### src/rtl/onehot_dec_pkg.sv
// Shared definitions for the one-hot decode-and-hold block.
//   ST_IDLE / ST_HOLD : FSM state encodings (legacy-compatible localparams)
//   CODE_W / ONEHOT_W : encoded code width and decoded one-hot width
//   code2onehot()     : decode map, inverse of the 4-to-2 priority encoder
package onehot_dec_pkg;

  localparam int CODE_W   = 2;
  localparam int ONEHOT_W = 4;

  localparam logic [0:0] ST_IDLE = 1'b0;
  localparam logic [0:0] ST_HOLD = 1'b1;

  // Code 00 is the highest-priority line, so it maps to the MSB.
  function automatic logic [ONEHOT_W-1:0] code2onehot(input logic [CODE_W-1:0] code);
    logic [ONEHOT_W-1:0] onehot;
    case (code)
      2'b00:   onehot = 4'b1000;
      2'b01:   onehot = 4'b0100;
      2'b10:   onehot = 4'b0010;
      default: onehot = 4'b0001;
    endcase
    return onehot;
  endfunction

endpackage

### src/rtl/onehot_decode_hold_if.sv
// Code-link and decoded-output bundle for onehot_decode_hold.
//   in_valid/in_ready/in_code/in_par : code stream handshake (master -> slave)
//   err_clr                          : synchronous clear of the sticky error
//   q/q_valid/busy/err               : decoded output and status (slave -> master)
// master = code source / downstream logic, slave = the decoder.
interface onehot_decode_hold_if;
  import onehot_dec_pkg::*;

  logic                in_valid;
  logic                in_ready;
  logic [CODE_W-1:0]   in_code;
  logic                in_par;
  logic                err_clr;
  logic [ONEHOT_W-1:0] q;
  logic                q_valid;
  logic                busy;
  logic                err;

  modport master (
    output in_valid, in_code, in_par, err_clr,
    input  in_ready, q, q_valid, busy, err
  );

  modport slave (
    input  in_valid, in_code, in_par, err_clr,
    output in_ready, q, q_valid, busy, err
  );

endinterface

### src/rtl/onehot_dec_fifo.sv
// Synchronous FIFO buffering incoming codes ahead of the hold FSM.
//   clk, rst_n       : clock, async active-low reset (pointers only)
//   i_push / i_data  : write strobe and data (ignored while full)
//   i_pop            : read strobe (ignored while empty)
//   o_data           : head entry, combinational read
//   o_full / o_empty : occupancy flags
// Pointers carry one extra MSB; full when MSBs differ and the rest match.
module onehot_dec_fifo #(
  parameter int WIDTH = 2,
  parameter int DEPTH = 4
) (
  input  logic             clk,
  input  logic             rst_n,
  input  logic             i_push,
  input  logic [WIDTH-1:0] i_data,
  input  logic             i_pop,
  output logic [WIDTH-1:0] o_data,
  output logic             o_full,
  output logic             o_empty
);

  localparam int AW = $clog2(DEPTH);

  logic [WIDTH-1:0] r_mem [DEPTH];
  logic [AW:0]      r_wr_ptr;
  logic [AW:0]      r_rd_ptr;
  logic             w_wr;
  logic             w_rd;

  assign o_empty = (r_wr_ptr == r_rd_ptr);
  assign o_full  = (r_wr_ptr[AW] != r_rd_ptr[AW]) &&
                   (r_wr_ptr[AW-1:0] == r_rd_ptr[AW-1:0]);
  assign w_wr    = i_push & ~o_full;
  assign w_rd    = i_pop & ~o_empty;
  assign o_data  = r_mem[r_rd_ptr[AW-1:0]];

  always_ff @(posedge clk or negedge rst_n) begin
    if (!rst_n) begin
      r_wr_ptr <= '0;
      r_rd_ptr <= '0;
    end else begin
      if (w_wr) r_wr_ptr <= r_wr_ptr + 1'b1;
      if (w_rd) r_rd_ptr <= r_rd_ptr + 1'b1;
    end
  end

  // Storage needs no reset; empty pointers guard against reading stale data.
  always_ff @(posedge clk) begin
    if (w_wr) r_mem[r_wr_ptr[AW-1:0]] <= i_data;
  end

endmodule

### src/rtl/onehot_decode_hold.sv
// Registered 2-to-4 one-hot decoder with input buffer and per-pattern hold.
//   clk, rst_n : clock, async active-low reset
//   bus        : onehot_decode_hold_if.slave (code stream in, q/status out)
// Parameters: HOLD_CYCLES (>=1) clocks per pattern, FIFO_DEPTH (power of 2, >=2).
// Optional feature macro PARITY_CHK_EN: beats whose in_par disagrees with
// ^in_code are acknowledged but discarded, and set the sticky err flag.
// Without it, in_par/err_clr are unused and err is tied low.
//
// state   | meaning
// --------+-----------------------------------------------------------
// ST_IDLE | q = 0000, waiting for the FIFO to hold a code
// ST_HOLD | q holds a decoded pattern; r_cnt counts remaining clocks
module onehot_decode_hold
  import onehot_dec_pkg::*;
#(
  parameter int HOLD_CYCLES = 4,
  parameter int FIFO_DEPTH  = 4
) (
  input  logic                 clk,
  input  logic                 rst_n,
  onehot_decode_hold_if.slave  bus
);

  localparam int CNT_W = (HOLD_CYCLES > 1) ? $clog2(HOLD_CYCLES) : 1;
  localparam logic [CNT_W-1:0] CNT_LOAD = CNT_W'(HOLD_CYCLES - 1);

  logic [0:0]          r_state;
  logic [CNT_W-1:0]    r_cnt;
  logic [ONEHOT_W-1:0] r_q;
  logic                r_q_valid;
  logic                r_err;

  logic                w_full;
  logic                w_empty;
  logic [CODE_W-1:0]   w_head;
  logic                w_accept;
  logic                w_push;
  logic                w_pop;
  logic                w_par_bad;

  assign w_accept = bus.in_valid & bus.in_ready;

`ifdef PARITY_CHK_EN
  // Odd parity across code+par means in_par != ^in_code.
  assign w_par_bad = w_accept & (^{bus.in_code, bus.in_par});
`else
  assign w_par_bad = 1'b0;
  logic w_unused;
  assign w_unused = ^{bus.in_par, bus.err_clr};
`endif

  assign w_push = w_accept & ~w_par_bad;

  // Pop when idle, or at terminal count so patterns run back-to-back.
  assign w_pop = ~w_empty & ((r_state == ST_IDLE) | (r_cnt == '0));

  onehot_dec_fifo #(
    .WIDTH (CODE_W),
    .DEPTH (FIFO_DEPTH)
  ) u_fifo (
    .clk     (clk),
    .rst_n   (rst_n),
    .i_push  (w_push),
    .i_data  (bus.in_code),
    .i_pop   (w_pop),
    .o_data  (w_head),
    .o_full  (w_full),
    .o_empty (w_empty)
  );

  always_ff @(posedge clk or negedge rst_n) begin
    if (!rst_n) begin
      r_state   <= ST_IDLE;
      r_cnt     <= '0;
      r_q       <= '0;
      r_q_valid <= 1'b0;
    end else if (w_pop) begin
      r_state   <= ST_HOLD;
      r_cnt     <= CNT_LOAD;
      r_q       <= code2onehot(w_head);
      r_q_valid <= 1'b1;
    end else if (r_state == ST_HOLD) begin
      if (r_cnt != '0) begin
        r_cnt <= r_cnt - 1'b1;
      end else begin
        r_state   <= ST_IDLE;
        r_q       <= '0;
        r_q_valid <= 1'b0;
      end
    end
  end

`ifdef PARITY_CHK_EN
  // A new error outranks a clear in the same cycle.
  always_ff @(posedge clk or negedge rst_n) begin
    if (!rst_n)          r_err <= 1'b0;
    else if (w_par_bad)  r_err <= 1'b1;
    else if (bus.err_clr) r_err <= 1'b0;
  end
`else
  assign r_err = 1'b0;
`endif

  assign bus.in_ready = ~w_full;
  assign bus.q        = r_q;
  assign bus.q_valid  = r_q_valid;
  assign bus.busy     = (r_state == ST_HOLD) | ~w_empty;
  assign bus.err      = r_err;

endmodule

### src/flat_wrapper.sv
// flat-port wrapper written by rule: the top's interface ports become plain ports
module onehot_decode_hold_flat import onehot_dec_pkg::*;
#(
  parameter int HOLD_CYCLES = 4,
  parameter int FIFO_DEPTH  = 4
)
  (clk, rst_n, bus_in_valid, bus_in_code, bus_in_par, bus_err_clr, bus_in_ready, bus_q, bus_q_valid, bus_busy, bus_err);
  onehot_decode_hold_if bus_i ();
  input  logic clk;
  input  logic rst_n;
  input wire logic [$bits(bus_i.in_valid)-1:0] bus_in_valid;
  input wire logic [$bits(bus_i.in_code)-1:0] bus_in_code;
  input wire logic [$bits(bus_i.in_par)-1:0] bus_in_par;
  input wire logic [$bits(bus_i.err_clr)-1:0] bus_err_clr;
  output wire logic [$bits(bus_i.in_ready)-1:0] bus_in_ready;
  output wire logic [$bits(bus_i.q)-1:0] bus_q;
  output wire logic [$bits(bus_i.q_valid)-1:0] bus_q_valid;
  output wire logic [$bits(bus_i.busy)-1:0] bus_busy;
  output wire logic [$bits(bus_i.err)-1:0] bus_err;
  assign bus_i.in_valid = bus_in_valid;
  assign bus_i.in_code = bus_in_code;
  assign bus_i.in_par = bus_in_par;
  assign bus_i.err_clr = bus_err_clr;
  assign bus_in_ready = bus_i.in_ready;
  assign bus_q = bus_i.q;
  assign bus_q_valid = bus_i.q_valid;
  assign bus_busy = bus_i.busy;
  assign bus_err = bus_i.err;
  onehot_decode_hold #(.HOLD_CYCLES(HOLD_CYCLES), .FIFO_DEPTH(FIFO_DEPTH)) u_core (.clk(clk), .rst_n(rst_n), .bus(bus_i));
endmodule
### config.mk
export PLATFORM = ihp-sg13g2
export DESIGN_NAME = onehot_decode_hold_flat
export DESIGN_NICKNAME = d
export VERILOG_FILES = /design/src/rtl/onehot_dec_pkg.sv /design/src/rtl/onehot_decode_hold_if.sv /design/src/rtl/onehot_dec_fifo.sv /design/src/rtl/onehot_decode_hold.sv /design/src/flat_wrapper.sv
export SDC_FILE = /design/constraint.sdc
export NUM_CORES = 1
export LEC_CHECK = 0
export BUFFER_PORTS_ARGS = -buffer_cell sg13g2_buf_2
export CORE_AREA = 20 20 83 86
export CTS_CLUSTER_DIAMETER = 30
export DETAILED_ROUTE_END_ITERATION = 12
export DIE_AREA = 0 0 103 106
export PLACE_DENSITY = 0.75
export SLEW_MARGIN = 15
export SYNTH_ARGS = -nofsm -noshare
export SYNTH_HDL_FRONTEND = slang
export SYNTH_HIERARCHICAL = 1
export SYNTH_SLANG_ARGS = --single-unit
### constraint.sdc
create_clock -name clk -period 1.9 [get_ports clk]
set_input_delay 0 -clock clk [delete_from_list [all_inputs] [get_ports clk]]
set_output_delay 0 -clock clk [all_outputs]
set_load 0.01 [all_outputs]
### Yosys cells after proc, flatten, opt, wreduce, memory -nomap -nowiden

Memories as Yosys holds them, arrays and structs flattened.
Cells that the tools add are included.

* output and inout port bits: 8
* register bits after elaboration: 14
* memories kept: 1
* RAM bits: 8

Memory list
* u_core.u_fifo.r_mem: words 4, bits a word 2, rd ports 1, clocked after Yosys merged registers in 0, wr ports 1, line onehot_dec_fifo.sv:24 `logic [WIDTH-1:0] r_mem [DEPTH];`

* mux-type cells: 15
* eq/ne operators: 6
* bitwise gates (word level): 9
* $add $sub $neg: 3
* reduce and logical (&&, ||, !) cells: 8

Operator list (number)
* 4-bit two-way mux: 3
* 4-bit case mux with 3 select lines: 1
* 1-bit two-way mux: 8
* 3-bit by 1-bit adder with 3-bit output (second input constant): 2
* 2-bit two-way mux: 3
* 2-bit nonzero test: 3
* 1-bit bitwise AND: 4
* 2-bit logical NOT: 2
* 2-bit AND reduction: 2
* 3-bit == test: 1
* 1-bit NOT: 3
* 2-bit by 1-bit == test with 1-bit output (second input constant): 1
* 2-bit == test: 1
* 2-bit == test (second input constant): 1
* 2-bit inequality test (second input constant): 1
* 1-bit bitwise OR: 2
* 2-bit by 1-bit subtractor with 2-bit output (second input constant): 1
* 1-bit logical AND: 1
* 1-bit inequality test: 1

### Depth between registers and ports, before layout

Gate-level depths: netlist (run 1).

* depth in word-level cells: 7
* mapped depth: 9
* depth with buffers taken out: 7

### Cells and area by module

Netlist (run 1), hierarchy kept.

Modules (own cells, without submodules)
* onehot_dec_fifo: sequential area each 685.8 sq um, cells an instance 55, area an instance 1324.5 sq um, times used 1
* onehot_decode_hold: sequential area each 391.9 sq um, cells an instance 44, area an instance 720.3 sq um, times used 1

### Worst setup path before layout (run 1)

No wires, ideal clock.

* path type: register to register
* start point: reg u_core.u_fifo.r_rd_ptr[0]
* end point: reg u_core.u_fifo.r_rd_ptr[2]
* period minus slack after synthesis: 1.179 ns
* library setup time: 0.127 ns
* cell stages (with the launch flop): 10
* path buffers: 2
* path slack: 0.721 ns
* arrival: 1.052 ns
* cell sequence: dfrbpq_1 -> buf_16 -> xnor2_1 -> nand3_1 -> inv_1 -> buf_1 -> nand2b_1 -> inv_1 -> nand4_1 -> xnor2_1

* word-level cells in the longest chain between the ends: 4
* elaborated cells between the ends (all ways): 5
* classes of those cells: add/sub (1); eq/ne (1); bitwise (3)

RTL lines
* start: declaration: line onehot_dec_fifo.sv:26 `logic [AW:0] r_rd_ptr;`
* start signal: assignment: line onehot_dec_fifo.sv:43 `if (w_rd) r_rd_ptr <= r_rd_ptr + 1'b1;`
* 3-bit == test: line onehot_dec_fifo.sv:30 `assign o_empty = (r_wr_ptr == r_rd_ptr);`
* named net u_core.w_empty: line onehot_decode_hold.sv:34 `logic w_empty;`
* 1-bit NOT: line onehot_decode_hold.sv:55 `assign w_pop = ~w_empty & ((r_state == ST_IDLE) | (r_cnt == '0));`
* 1-bit bitwise AND: line onehot_decode_hold.sv:55
* named net u_core.w_pop: line onehot_decode_hold.sv:38 `logic w_pop;`
* 1-bit bitwise AND: line onehot_dec_fifo.sv:34 `assign w_rd = i_pop & ~o_empty;`

The timed path passes the listed nets, and every way through them passes these cells.
A chain may end at the register's enable or synchronous reset.

### Worst setup path in the final report (run 1)

* start point: reg u_core.u_fifo.r_rd_ptr[1]
* end point: out bus_busy

* word-level cells in the longest chain between the ends: 3

RTL lines
* 3-bit == test: line onehot_dec_fifo.sv:30
* named net u_core.w_empty: line onehot_decode_hold.sv:34
* 1-bit NOT: line onehot_decode_hold.sv:107 `assign bus.busy = (r_state == ST_HOLD) | ~w_empty;`
* 1-bit bitwise OR: line onehot_decode_hold.sv:107
* end: declaration: line flat_wrapper.sv:18 `output wire logic [$bits(bus_i.busy)-1:0] bus_busy;`

The timed path passes the listed nets, and every way through them passes these cells.

==> results.sh, run 1 <==
export IMPL_use_metal2_pct=11.0
export IMPL_fin_crit_sh_pct=70.4
export IMPL_gp_congestion=0.490
export IMPL_timing_fmax_mhz=748
export IMPL_cts_setup_buffers=0
export IMPL_irDropWorstVdd_mv=6.71
export IMPL_p_comb_share_pct=35.1
export IMPL_start_util_pct=54.2
export IMPL_tightest_slew_ps=269
export IMPL_cts_tree="done"
export IMPL_cp_slowest_cell="dfrbpq_1"
export IMPL_synth_comb_area_leader="simple AND/OR/NAND/NOR gates"
export IMPL_yosysWarnings=5
export IMPL_synth_top_flop_cell="dfrbpq_1"
export IMPL_grt_pass1_vias=769
export IMPL_clkTransAtPathRegs_ps=60
export IMPL_synth_xor_area_share_pct=7.10
export IMPL_drtPass1Iterations=4
export IMPL_synth_area_um2=2040
export IMPL_internal_power_mw=1.33
export IMPL_r2r_start="u_core/u_fifo/r_rd_ptr[1]$_DFFE_PN0P_"
export IMPL_synthTopCellsByCount="22 x dfrbpq_1, 11 x o21ai_1, 8 x mux2_1, 7 x nor2_1, 6 x xnor2_1"
export IMPL_drv_fanout=0
export IMPL_grt_pass1_wl_um=4720
export IMPL_dp_hpwl_um=2130
export IMPL_clkLatencyLatePin_ps=200
export IMPL_crit_type="reg -> out"
export IMPL_synth_area_leader_cell="dfrbpq_1"
export IMPL_synth_top_cells_by_area="dfrbpq_1 53%, mux2_1 7.1%, o21ai_1 4.9%"
export IMPL_syn_inst=99
export IMPL_yosysTopAreaCellShare_pct=52.7
export IMPL_fp_dieH_um=106
export IMPL_hold_class="in -> async"
export IMPL_num_antenna_cells=0
export IMPL_power_frac_seq_pct=57.0
export IMPL_crit_path_max_fanout=8
export IMPL_worst_clock_skew_ps=4.65
export IMPL_clk_path_buf_depth=2
export IMPL_synthDistinctLibCells=26
export IMPL_cts_sinks=22
export IMPL_layout_drive_gt1_share_pct=15.2
export IMPL_use_metal3_pct=6.19
export IMPL_synthMuxAreaShare_pct=10.8
export IMPL_place_area_um2=2100
export IMPL_p_switching_mw=0.536
export IMPL_syn_area_per_cell_um2=20.7
export IMPL_grt_max_degree=9
export IMPL_swShare_pct=28.7
export IMPL_crit_chain="xnor2_1 > nand3_1 > inv_1 > buf_1 > nand2_1 > buf_2"
export IMPL_core_rowCount=16
export IMPL_slew_violations=0
export IMPL_viasPerCell=5.62
export IMPL_post_synth_top_count_cell="dfrbpq_1"
export IMPL_core_um2=3770
export IMPL_dieArea_um2=10900
export IMPL_p_leak_nw=111
export IMPL_outcome="finished clean"
export IMPL_busiest_layer="Metal2"
export IMPL_tns_ps=0
export IMPL_multi_input_area_um2=797
export IMPL_taps=0
export IMPL_fin_util_pct=57.9
export IMPL_syn_to_final_growth_pct=6.83
export IMPL_worstSetupEndpointType="primary output"
export IMPL_grtUsageTotal_pct=4.12
export IMPL_fin_crit_ps=1340
export IMPL_start_kind="flip-flop"
export IMPL_required_ps=1900
export IMPL_crit_start="u_core/u_fifo/r_rd_ptr[1]$_DFFE_PN0P_"
export IMPL_yosysSeqAreaShare_pct=52.7
export IMPL_portBuffers=11
export IMPL_dr_total_vias=703
export IMPL_hold_viol_final=0
export IMPL_gr_usage_metal4_pct=0
export IMPL_io_pins=15
export IMPL_synth_simple_area_share_pct=14.7
export IMPL_synth_compound_area_share_pct=6.30
export IMPL_crit_buf_inv=3
export IMPL_max_slew_margin_rel_pct=89.3
export IMPL_drv_cap=0
export IMPL_drc=0
export IMPL_overflow=0
export IMPL_ys_ff_latch=22
export IMPL_final_seq_area_um2=1080
export IMPL_dieWidth_um=103
export IMPL_clkPwrFrac_pct=8.0
export IMPL_setup_violations_final=0
export IMPL_num_fill_cells=193
export IMPL_htreeDepth=2
export IMPL_cts_made_buffers=5
export IMPL_ant_nets=0
export IMPL_grt_antenna_before_repair=0
export IMPL_root_buffer="buf_2"
export IMPL_design_area_um2=2180
export IMPL_wl_um=2800
export IMPL_routedWlPerCell_um=22.4
export IMPL_crit_family="buffers and inverters"
export IMPL_rsz0062_at_grt="no"
export IMPL_crit_path_max_incr_delay_ps=300
export IMPL_arrival_ps=1340
export IMPL_powerDensity_nw_per_um2=855
export IMPL_dr_first_iter_drc_count=49
export IMPL_final_nets=132
cells in the final DEF, fill, tap and decap left out, types with 4 or more instances in the layout:
cell and count:
xnor2_1 6, nand2_1 5, inv_1 7, nor2_1 7, xor2_1 4, buf_1 4, buf_2 16, tiehi 8
nand3_1 5, mux2_1 8, o21ai_1 11, dfrbpq_1 22
area by class of cell:
cell class	instances	area share, %
repair buffers	17	7.39
clock inverters	2	0.498
multi-input cells	65	36.5
clock buffers	5	2.08
tie cells	9	2.99
inverters	5	1.25
flip-flops and latches	22	49.3
worst register-to-register path: stages, from the launching register on:
cell and delay (ps):
dfrbpq_1 300, xnor2_1 150, nand3_1 190, inv_1 140, buf_1 190, o21ai_1 110, o21ai_1 100
cell families (layout without fill, tap and decap cells):
family | Yosys count | after routing
other | 2 | 9
flip-flops | 22 | 22
multiplexers | 10 | 10
buffers and inverters | 10 | 29
AND/OR/NAND/NOR | 31 | 31
AO/OA/AOI/OAI | 14 | 14
XOR/XNOR | 10 | 10
timing repair:
| action | 4_1_cts | 5_1_grt |
|---|---|---|
| gates resized for setup | 0 | 0 |
| endpoints found under the hold margin | 0 | 5 |
| hold buffers | 0 | 2 |
| setup endpoints to repair | 0 | 0 |
state kept, by name, indices dropped and copies added (netlist names):
register	flops
u_core/u_fifo/r_mem	8
u_core/bus.q	4
u_core/u_fifo/r_rd_ptr	3
u_core/u_fifo/r_wr_ptr	3
u_core/r_cnt	2
u_core/bus.q_valid	1
u_core/r_state	1
path summary, 6_finish.rpt:
kind	slack, ps	to	cells past startpoint
max	560	bus_busy	6
min	40	u_core/u_fifo/r_wr_ptr[1]$_DFFE_PN0P_	1
max reg2reg	590	u_core/bus.q[1]$_DFFE_PN0P_	6
min reg2reg	320	u_core/bus.q[3]$_DFFE_PN0P_	2
max in group asynchronous	1570	u_core/bus.q[1]$_DFFE_PN0P_	2
min in group clk	140	u_core/u_fifo/r_wr_ptr[0]$_DFFE_PN0P_	5
power groups by stage:
stage	combinational (mW)	clock, mW	sequential [mW]
floorplan	0.614	0	1.04
global placement	0.629	0	1.06
detailed placement	0.647	0	1.08
CTS	0.653	0.154	1.07
global route	0.730	0.174	1.09
finish	0.655	0.149	1.06
layer usage:
metal,vias to the layer above,routed length (um),share of wire [%]
Metal2,304,1610,57
Metal5,-,0,0
Metal3,0,1200,43
Metal4,0,0,0
Metal1,399,-,-
stage by stage:
stage,hold slack [ps],cells,power (mW),worst slack [ps]
2_1_floorplan,97.0,106,1.66,721
3_3_place_gp,216,116,1.69,682
3_5_place_dp,219,116,1.72,613
4_1_cts,1.67,123,1.87,567
5_1_grt,31.8,125,1.99,383
6_report,42.7,125,1.87,563
(Power assumes the default switching activity.)
==> run 2: changes to the inputs <==
ABC_AREA = 1   (was not set)
PLACE_DENSITY = 0.76   (was 0.75)
clock period = 1.3 ns   (was 1.9 ns; I/O delays follow)
==> run 2 against run 1 <==
- synthesized cell count is 38% higher
- combinational power is 59% higher
- flip-flop and latch count unchanged
- first-iteration DRC count is 22% higher
- setup slack lost 420 ps
- largest cell class unchanged
- highest routed layer is now Metal4
==> results.sh, run 2 <==
export IMPL_yosysWarnings=5
export IMPL_hold_viol_final=0
export IMPL_cts_made_buffers=5
export IMPL_synth_top_flop_cell="dfrbpq_1"
export IMPL_cp_slowest_cell="dfrbpq_1"
export IMPL_drc=0
export IMPL_tns_ps=0
export IMPL_drtPass1Iterations=4
export IMPL_fin_crit_sh_pct=88.6
export IMPL_clk_path_buf_depth=2
export IMPL_timing_fmax_mhz=868
export IMPL_cts_tree="done"
export IMPL_p_leak_nw=99.5
export IMPL_core_rowCount=16
export IMPL_crit_path_max_fanout=5
export IMPL_synth_simple_area_share_pct=35.7
export IMPL_grt_antenna_before_repair=0
export IMPL_htreeDepth=2
export IMPL_fp_dieH_um=106
export IMPL_wl_um=3160
export IMPL_busiest_layer="Metal2"
export IMPL_use_metal2_pct=12.4
export IMPL_portBuffers=11
export IMPL_outcome="finished clean"
export IMPL_synth_compound_area_share_pct=1.32
export IMPL_ys_ff_latch=22
export IMPL_rr_worst_depth=8
export IMPL_cts_sinks=22
export IMPL_io_pins=15
export IMPL_syn_inst=137
export IMPL_place_ws_ps=99.1
export IMPL_hold_class="in -> async"
export IMPL_use_metal3_pct=6.75
export IMPL_worstSetupEndpointType="flip-flop"
export IMPL_dieWidth_um=103
export IMPL_fin_ws_ps=148
export IMPL_synthTopCellsByCount="40 x nand2_1, 22 x dfrbpq_1, 19 x nand3_1, 12 x inv_1, 8 x nand4_1"
export IMPL_drv_cap=0
export IMPL_viasPerCell=5.80
export IMPL_synth_top_cells_by_area="dfrbpq_1 52%, nand2_1 14%, nand3_1 8.3%"
export IMPL_synth_area_leader_cell="dfrbpq_1"
export IMPL_crit_chain="xor2_1 > or2_1 > inv_1 > inv_1 > nor2b_2 > buf_2 > nand3_1 > nand2_1"
export IMPL_clkLatencyLatePin_ps=200
export IMPL_crit_path_max_incr_delay_ps=220
export IMPL_grt_max_degree=9
export IMPL_synthMuxAreaShare_pct=0
export IMPL_layout_drive_gt1_share_pct=15.8
export IMPL_irDropWorstVdd_mv=12.0
export IMPL_dp_hpwl_um=2560
export IMPL_synthDistinctLibCells=21
export IMPL_clkTransAtPathRegs_ps=60
export IMPL_synth_area_um2=2070
export IMPL_syn_area_per_cell_um2=15.1
export IMPL_start_util_pct=54.8
export IMPL_grt_pass1_wl_um=5560
export IMPL_synth_xor_area_share_pct=4.91
export IMPL_setup_violations_final=0
export IMPL_largest_reg_flops=8
export IMPL_grt_pass1_vias=1005
export IMPL_start_kind="flip-flop"
export IMPL_worst_clock_skew_ps=3.77
export IMPL_final_nets=178
export IMPL_yosysTopAreaCellShare_pct=52.1
export IMPL_ant_nets=0
export IMPL_synth_comb_area_leader="simple AND/OR/NAND/NOR gates"
export IMPL_holdWs_ps=30.1
export IMPL_drv_fanout=0
export IMPL_grtUsageTotal_pct=4.73
export IMPL_max_slew_margin_rel_pct=91.4
export IMPL_fin_crit_ps=1150
export IMPL_num_antenna_cells=0
export IMPL_rsz0062_at_grt="no"
export IMPL_dieArea_um2=10900
export IMPL_dr_total_vias=991
export IMPL_arrival_ps=1240
export IMPL_gp_congestion=0.490
export IMPL_powerDensity_nw_per_um2=1170
export IMPL_routedWlPerCell_um=18.5
export IMPL_yosysSeqAreaShare_pct=52.1
export IMPL_power_mw=2.75
export IMPL_overflow=0
export IMPL_final_cell_mix="40 x nand2_1, 20 x dfrbpq_1, 19 x nand3_1"
export IMPL_dr_first_iter_drc_count=60
export IMPL_crit_buf_inv=3
export IMPL_path_depth=8
export IMPL_crit_type="reg -> reg"
export IMPL_mostFrequentLayoutCell="nand2_1"
export IMPL_required_ps=1380
export IMPL_core_um2=3770
export IMPL_slew_violations=0
export IMPL_gr_usage_metal4_pct=0.736
export IMPL_taps=0
export IMPL_tightest_slew_ps=214
export IMPL_root_buffer="buf_2"
export IMPL_crit_family="simple AND/OR/NAND/NOR gates"
export IMPL_path_common_cell="inv_1"
export IMPL_post_synth_top_count_cell="nand2_1"
export IMPL_syn_to_final_growth_pct=13.7
==> run 2: changes by cell type after synthesis, moves of 3 or more <==
cell      before  now
nand2_1        5   40
nand3_1        5   19
nand4_1        1    8
nand3b_1       3    0
o21ai_1       11    2
inv_1          5   12
nand2b_1       1    4
nand2_2        0    4
mux2_1         8    0
==> run 2: routing by layer <==
layer / up-vias / routed length [um]
Metal5: - / 0
Metal4: 0 / 223
Metal3: 44 / 1350
Metal2: 429 / 1590
Metal1: 518 / -
==> run 2: cells by family (layout without fill, tap and decap cells) <==
kind of cell	count (synthesis)	count (layout)
simple gates	87	87
flops	22	22
xor+xnor	7	7
compound gates	3	3
buf+inv	16	43
other cells	2	9
==> run 2: worst reg2reg max path: stages, from the launching register on <==
cell and delay, ps:
dfrbpq_1 220, xor2_1 150, or2_1 150, inv_1 70, inv_1 50, nor2b_2 150
buf_2 130, nand3_1 80, nand2_1 40
==> run 2: layout make-up <==
class                      instances  area, um^2
multi-input combinational         97         867
sequential                        22        1080
fill                             201        1420
tie                                9        65.3
inverter                          13        72.6
timing repair buffer              23         209
clock inverter                     2        10.9
clock buffer                       5        45.4
==> run 2: metrics by stage <==
stage | instance area [um^2] | utilization (%) | cells
after floorplan | 2120 | - | 144
after global placement | 2250 | 59.6 | 161
after detailed placement | 2250 | 59.6 | 161
after CTS | 2340 | 61.9 | 170
after global routing | 2350 | 62.3 | 171
final | 2350 | 62.3 | 171
==> run 2: timing repair <==
| item | in CTS | in global routing |
|---|---|---|
| gates resized for setup | 0 | 4 |
| hold buffers | 2 | 0 |
| hold endpoints to repair | 4 | 0 |
| setup buffers | 0 | 1 |
| setup endpoints to repair | 0 | 10 |
==> run 2: report_power, final <==
group | switching (mW) | internal (mW) | total [mW]
Sequential | 0.132 | 1.36 | 1.49
Combinational | 0.603 | 0.436 | 1.04
Clock | 0.139 | 0.0814 | 0.220
Total | 0.874 | 1.87 | 2.75
==> run 2: path summary, 6_finish.rpt <==
path	startpoint	endpoint	slack [ps]
worst min-delay path	rst_n	u_core/u_fifo/r_rd_ptr[0]$_DFFE_PN0P_	30
max in group asynchronous	rst_n	u_core/bus.q[2]$_DFFE_PN0P_	980
worst min register to register	u_core/bus.q_valid$_DFFE_PN0P_	u_core/bus.q_valid$_DFFE_PN0P_	300
worst max-delay path	u_core/u_fifo/r_wr_ptr[2]$_DFFE_PN0P_	u_core/bus.q[1]$_DFFE_PN0P_	150
min in group clk	bus_in_valid	u_core/u_fifo/r_wr_ptr[0]$_DFFE_PN0P_	100
worst max register to register	u_core/u_fifo/r_wr_ptr[2]$_DFFE_PN0P_	u_core/bus.q[1]$_DFFE_PN0P_	150
==> run 3: changes to the inputs <==
ABC_AREA = not set   (was 1)
PLACE_DENSITY = 0.75   (was 0.76)
==> run 3 against run 2 <==
- maximum frequency shrank 2.3%
- first-iteration DRC count shrank 63%
- register-to-register slack lost 30 ps
- combinational power is essentially flat
- setup slack lost 27 ps
- sequential power is essentially flat
- worst hold slack lost 20 ps
- clock skew grew 6.0 ps
- via count shrank 27%
- global-route usage shrank 0.69 points
- cell count shrank 25%
- non-clock buffer count shrank 3
==> results.sh, run 3 (same netlist as run 1, synthesis figures left out) <==
export IMPL_outcome="finished clean"
export IMPL_grt_antenna_before_repair=0
export IMPL_slew_violations=0
export IMPL_worstHoldEndpoint="u_core/u_fifo/r_mem[3][0]$_DFFE_PP_"
export IMPL_grt_pass1_vias=766
export IMPL_rr_worst_depth=6
export IMPL_metal3_length_um=1250
export IMPL_wl_um=2910
export IMPL_layout_drive_gt1_share_pct=17.2
export IMPL_max_slew_margin_rel_pct=90.9
export IMPL_core_um2=3770
export IMPL_num_fill_cells=207
export IMPL_routedWlPerCell_um=22.7
export IMPL_core_rowCount=16
export IMPL_final_seq_area_um2=1080
export IMPL_clk_path_buf_depth=2
export IMPL_irDropWorstVdd_mv=7.72
export IMPL_r2r_start="u_core/u_fifo/r_wr_ptr[0]$_DFFE_PN0P_"
export IMPL_arrival_ps=1180
export IMPL_drv_cap=0
export IMPL_power_mw=2.78
export IMPL_worstSetupEndpointType="primary output"
export IMPL_holdWs_ps=10.2
export IMPL_grt_pass1_wl_um=4640
export IMPL_root_buffer="buf_2"
export IMPL_dr_first_iter_drc_count=22
export IMPL_routedLengthmetal2_um=1630
export IMPL_start_kind="flip-flop"
export IMPL_dieArea_um2=10900
export IMPL_tightest_slew_ps=229
export IMPL_final_nets=135
export IMPL_place_ws_ps=86.4
export IMPL_clkTransAtPathRegs_ps=70
export IMPL_hold_buffers=0
export IMPL_required_ps=1300
export IMPL_start_util_pct=54.2
export IMPL_crit_start="u_core/u_fifo/r_wr_ptr[2]$_DFFE_PN0P_"
export IMPL_p_leak_nw=108
export IMPL_dieWidth_um=103
export IMPL_place_area_um2=2120
export IMPL_crit_type="reg -> out"
export IMPL_drc=0
export IMPL_routed_wl_metal4_um=33
export IMPL_fin_ws_ps=121
export IMPL_largest_reg_flops=8
export IMPL_gp_congestion=0.488
export IMPL_cts_made_buffers=5
export IMPL_worstHoldStart="bus_in_code[0]"
export IMPL_fin_util_pct=58.2
export IMPL_worst_clock_skew_ps=9.78
export IMPL_r2r_slack_ps=120
export IMPL_dr_total_vias=722
export IMPL_fp_dieH_um=106
export IMPL_tns_ps=0
export IMPL_num_antenna_cells=0
export IMPL_dp_hpwl_um=2210
export IMPL_drtPass1Iterations=3
export IMPL_setup_violations_final=0
export IMPL_io_pins=15
export IMPL_hold_class="in -> reg"
export IMPL_htreeDepth=2
export IMPL_stdcell_count=128
export IMPL_crit_path_max_fanout=8
export IMPL_grt_max_degree=9
export IMPL_drv_fanout=0
export IMPL_fin_crit_sh_pct=90.7
export IMPL_grtUsageTotal_pct=4.04
export IMPL_powerDensity_nw_per_um2=1270
export IMPL_hold_depth=2
export IMPL_portBuffers=11
export IMPL_timing_fmax_mhz=848
export IMPL_taps=0
export IMPL_ant_nets=0
export IMPL_fin_crit_ps=1180
export IMPL_cts_tree="done"
export IMPL_overflow=0
export IMPL_hold_viol_final=0
export IMPL_final_cell_mix="22 x dfrbpq_1, 17 x buf_2, 11 x o21ai_1"
export IMPL_r2r_end="u_core/u_fifo/r_mem[2][0]$_DFFE_PP_"
export IMPL_place_inst=119
export IMPL_clkLatencyLatePin_ps=200
export IMPL_syn_to_final_growth_pct=7.36
export IMPL_rsz0062_at_grt="no"
export IMPL_multi_input_area_um2=800
export IMPL_design_area_um2=2200
export IMPL_viasPerCell=5.64
export IMPL_mostFrequentLayoutCell="dfrbpq_1"
export IMPL_cts_sinks=22
run 3: cell count changes in the layout (fill, tap and decap cells not counted), moves of 3 or more:
cell      before  now
inv_1         14    6
mux2_1         0    8
nand2_1       40    5
nand2_2        4    0
nand2b_1       4    1
nand3_1       19    5
nand3b_1       0    3
nand4_1        8    1
o21ai_1        2   11
run 3: cell type report:
| type | count | area share [%] |
|---|---|---|
| inverter | 5 | 1.32 |
| timing repair buffer | 20 | 7.60 |
| clock buffer | 5 | 2.07 |
| clock inverter | 2 | 0.496 |
| tie | 9 | 2.98 |
| multi-input combinational | 65 | 36.4 |
| sequential | 22 | 49.1 |
run 3: where the power goes:
part / switching [mW] / internal [mW] / total [mW]
Combinational: 0.508 / 0.528 / 1.04
Sequential: 0.150 / 1.37 / 1.52
Clock: 0.144 / 0.0816 / 0.226
Total: 0.802 / 1.98 / 2.78
run 3: per-layer routing:
layer / global-route usage [%] / vias up / share of wire, %
Metal1: - / 405 / -
Metal2: 10.5 / 311 / 56
Metal3: 6.29 / 6 / 43
Metal4: 0 / 0 / 1.1
Metal5: 0 / - / 0
run 3: critical path, cell delays in order (launching register included):
cell      delay (ps)
dfrbpq_1         240
xnor2_1          150
nand3_1          210
inv_2             90
buf_2            140
nand2_1           70
buf_2             90
run 3: worst max path at each step:
stage | end | slack, ps | cells past startpoint
finish | bus_busy | 120 | 6
global route | bus_busy | 10 | 6
CTS | bus_busy | 10 | 6
detailed placement | u_core/u_fifo/r_mem[2][1]$_DFFE_PP_ | 90 | 6
global placement | u_core/u_fifo/r_mem[2][0]$_DFFE_PP_ | 150 | 6
floorplan | u_core/u_fifo/r_rd_ptr[2]$_DFFE_PN0P_ | 120 | 9
run 3: what timing repair did:
item	4_1_cts	5_1_grt
endpoints found under the setup margin	0	9
gates resized for setup	0	3
setup buffers	0	2
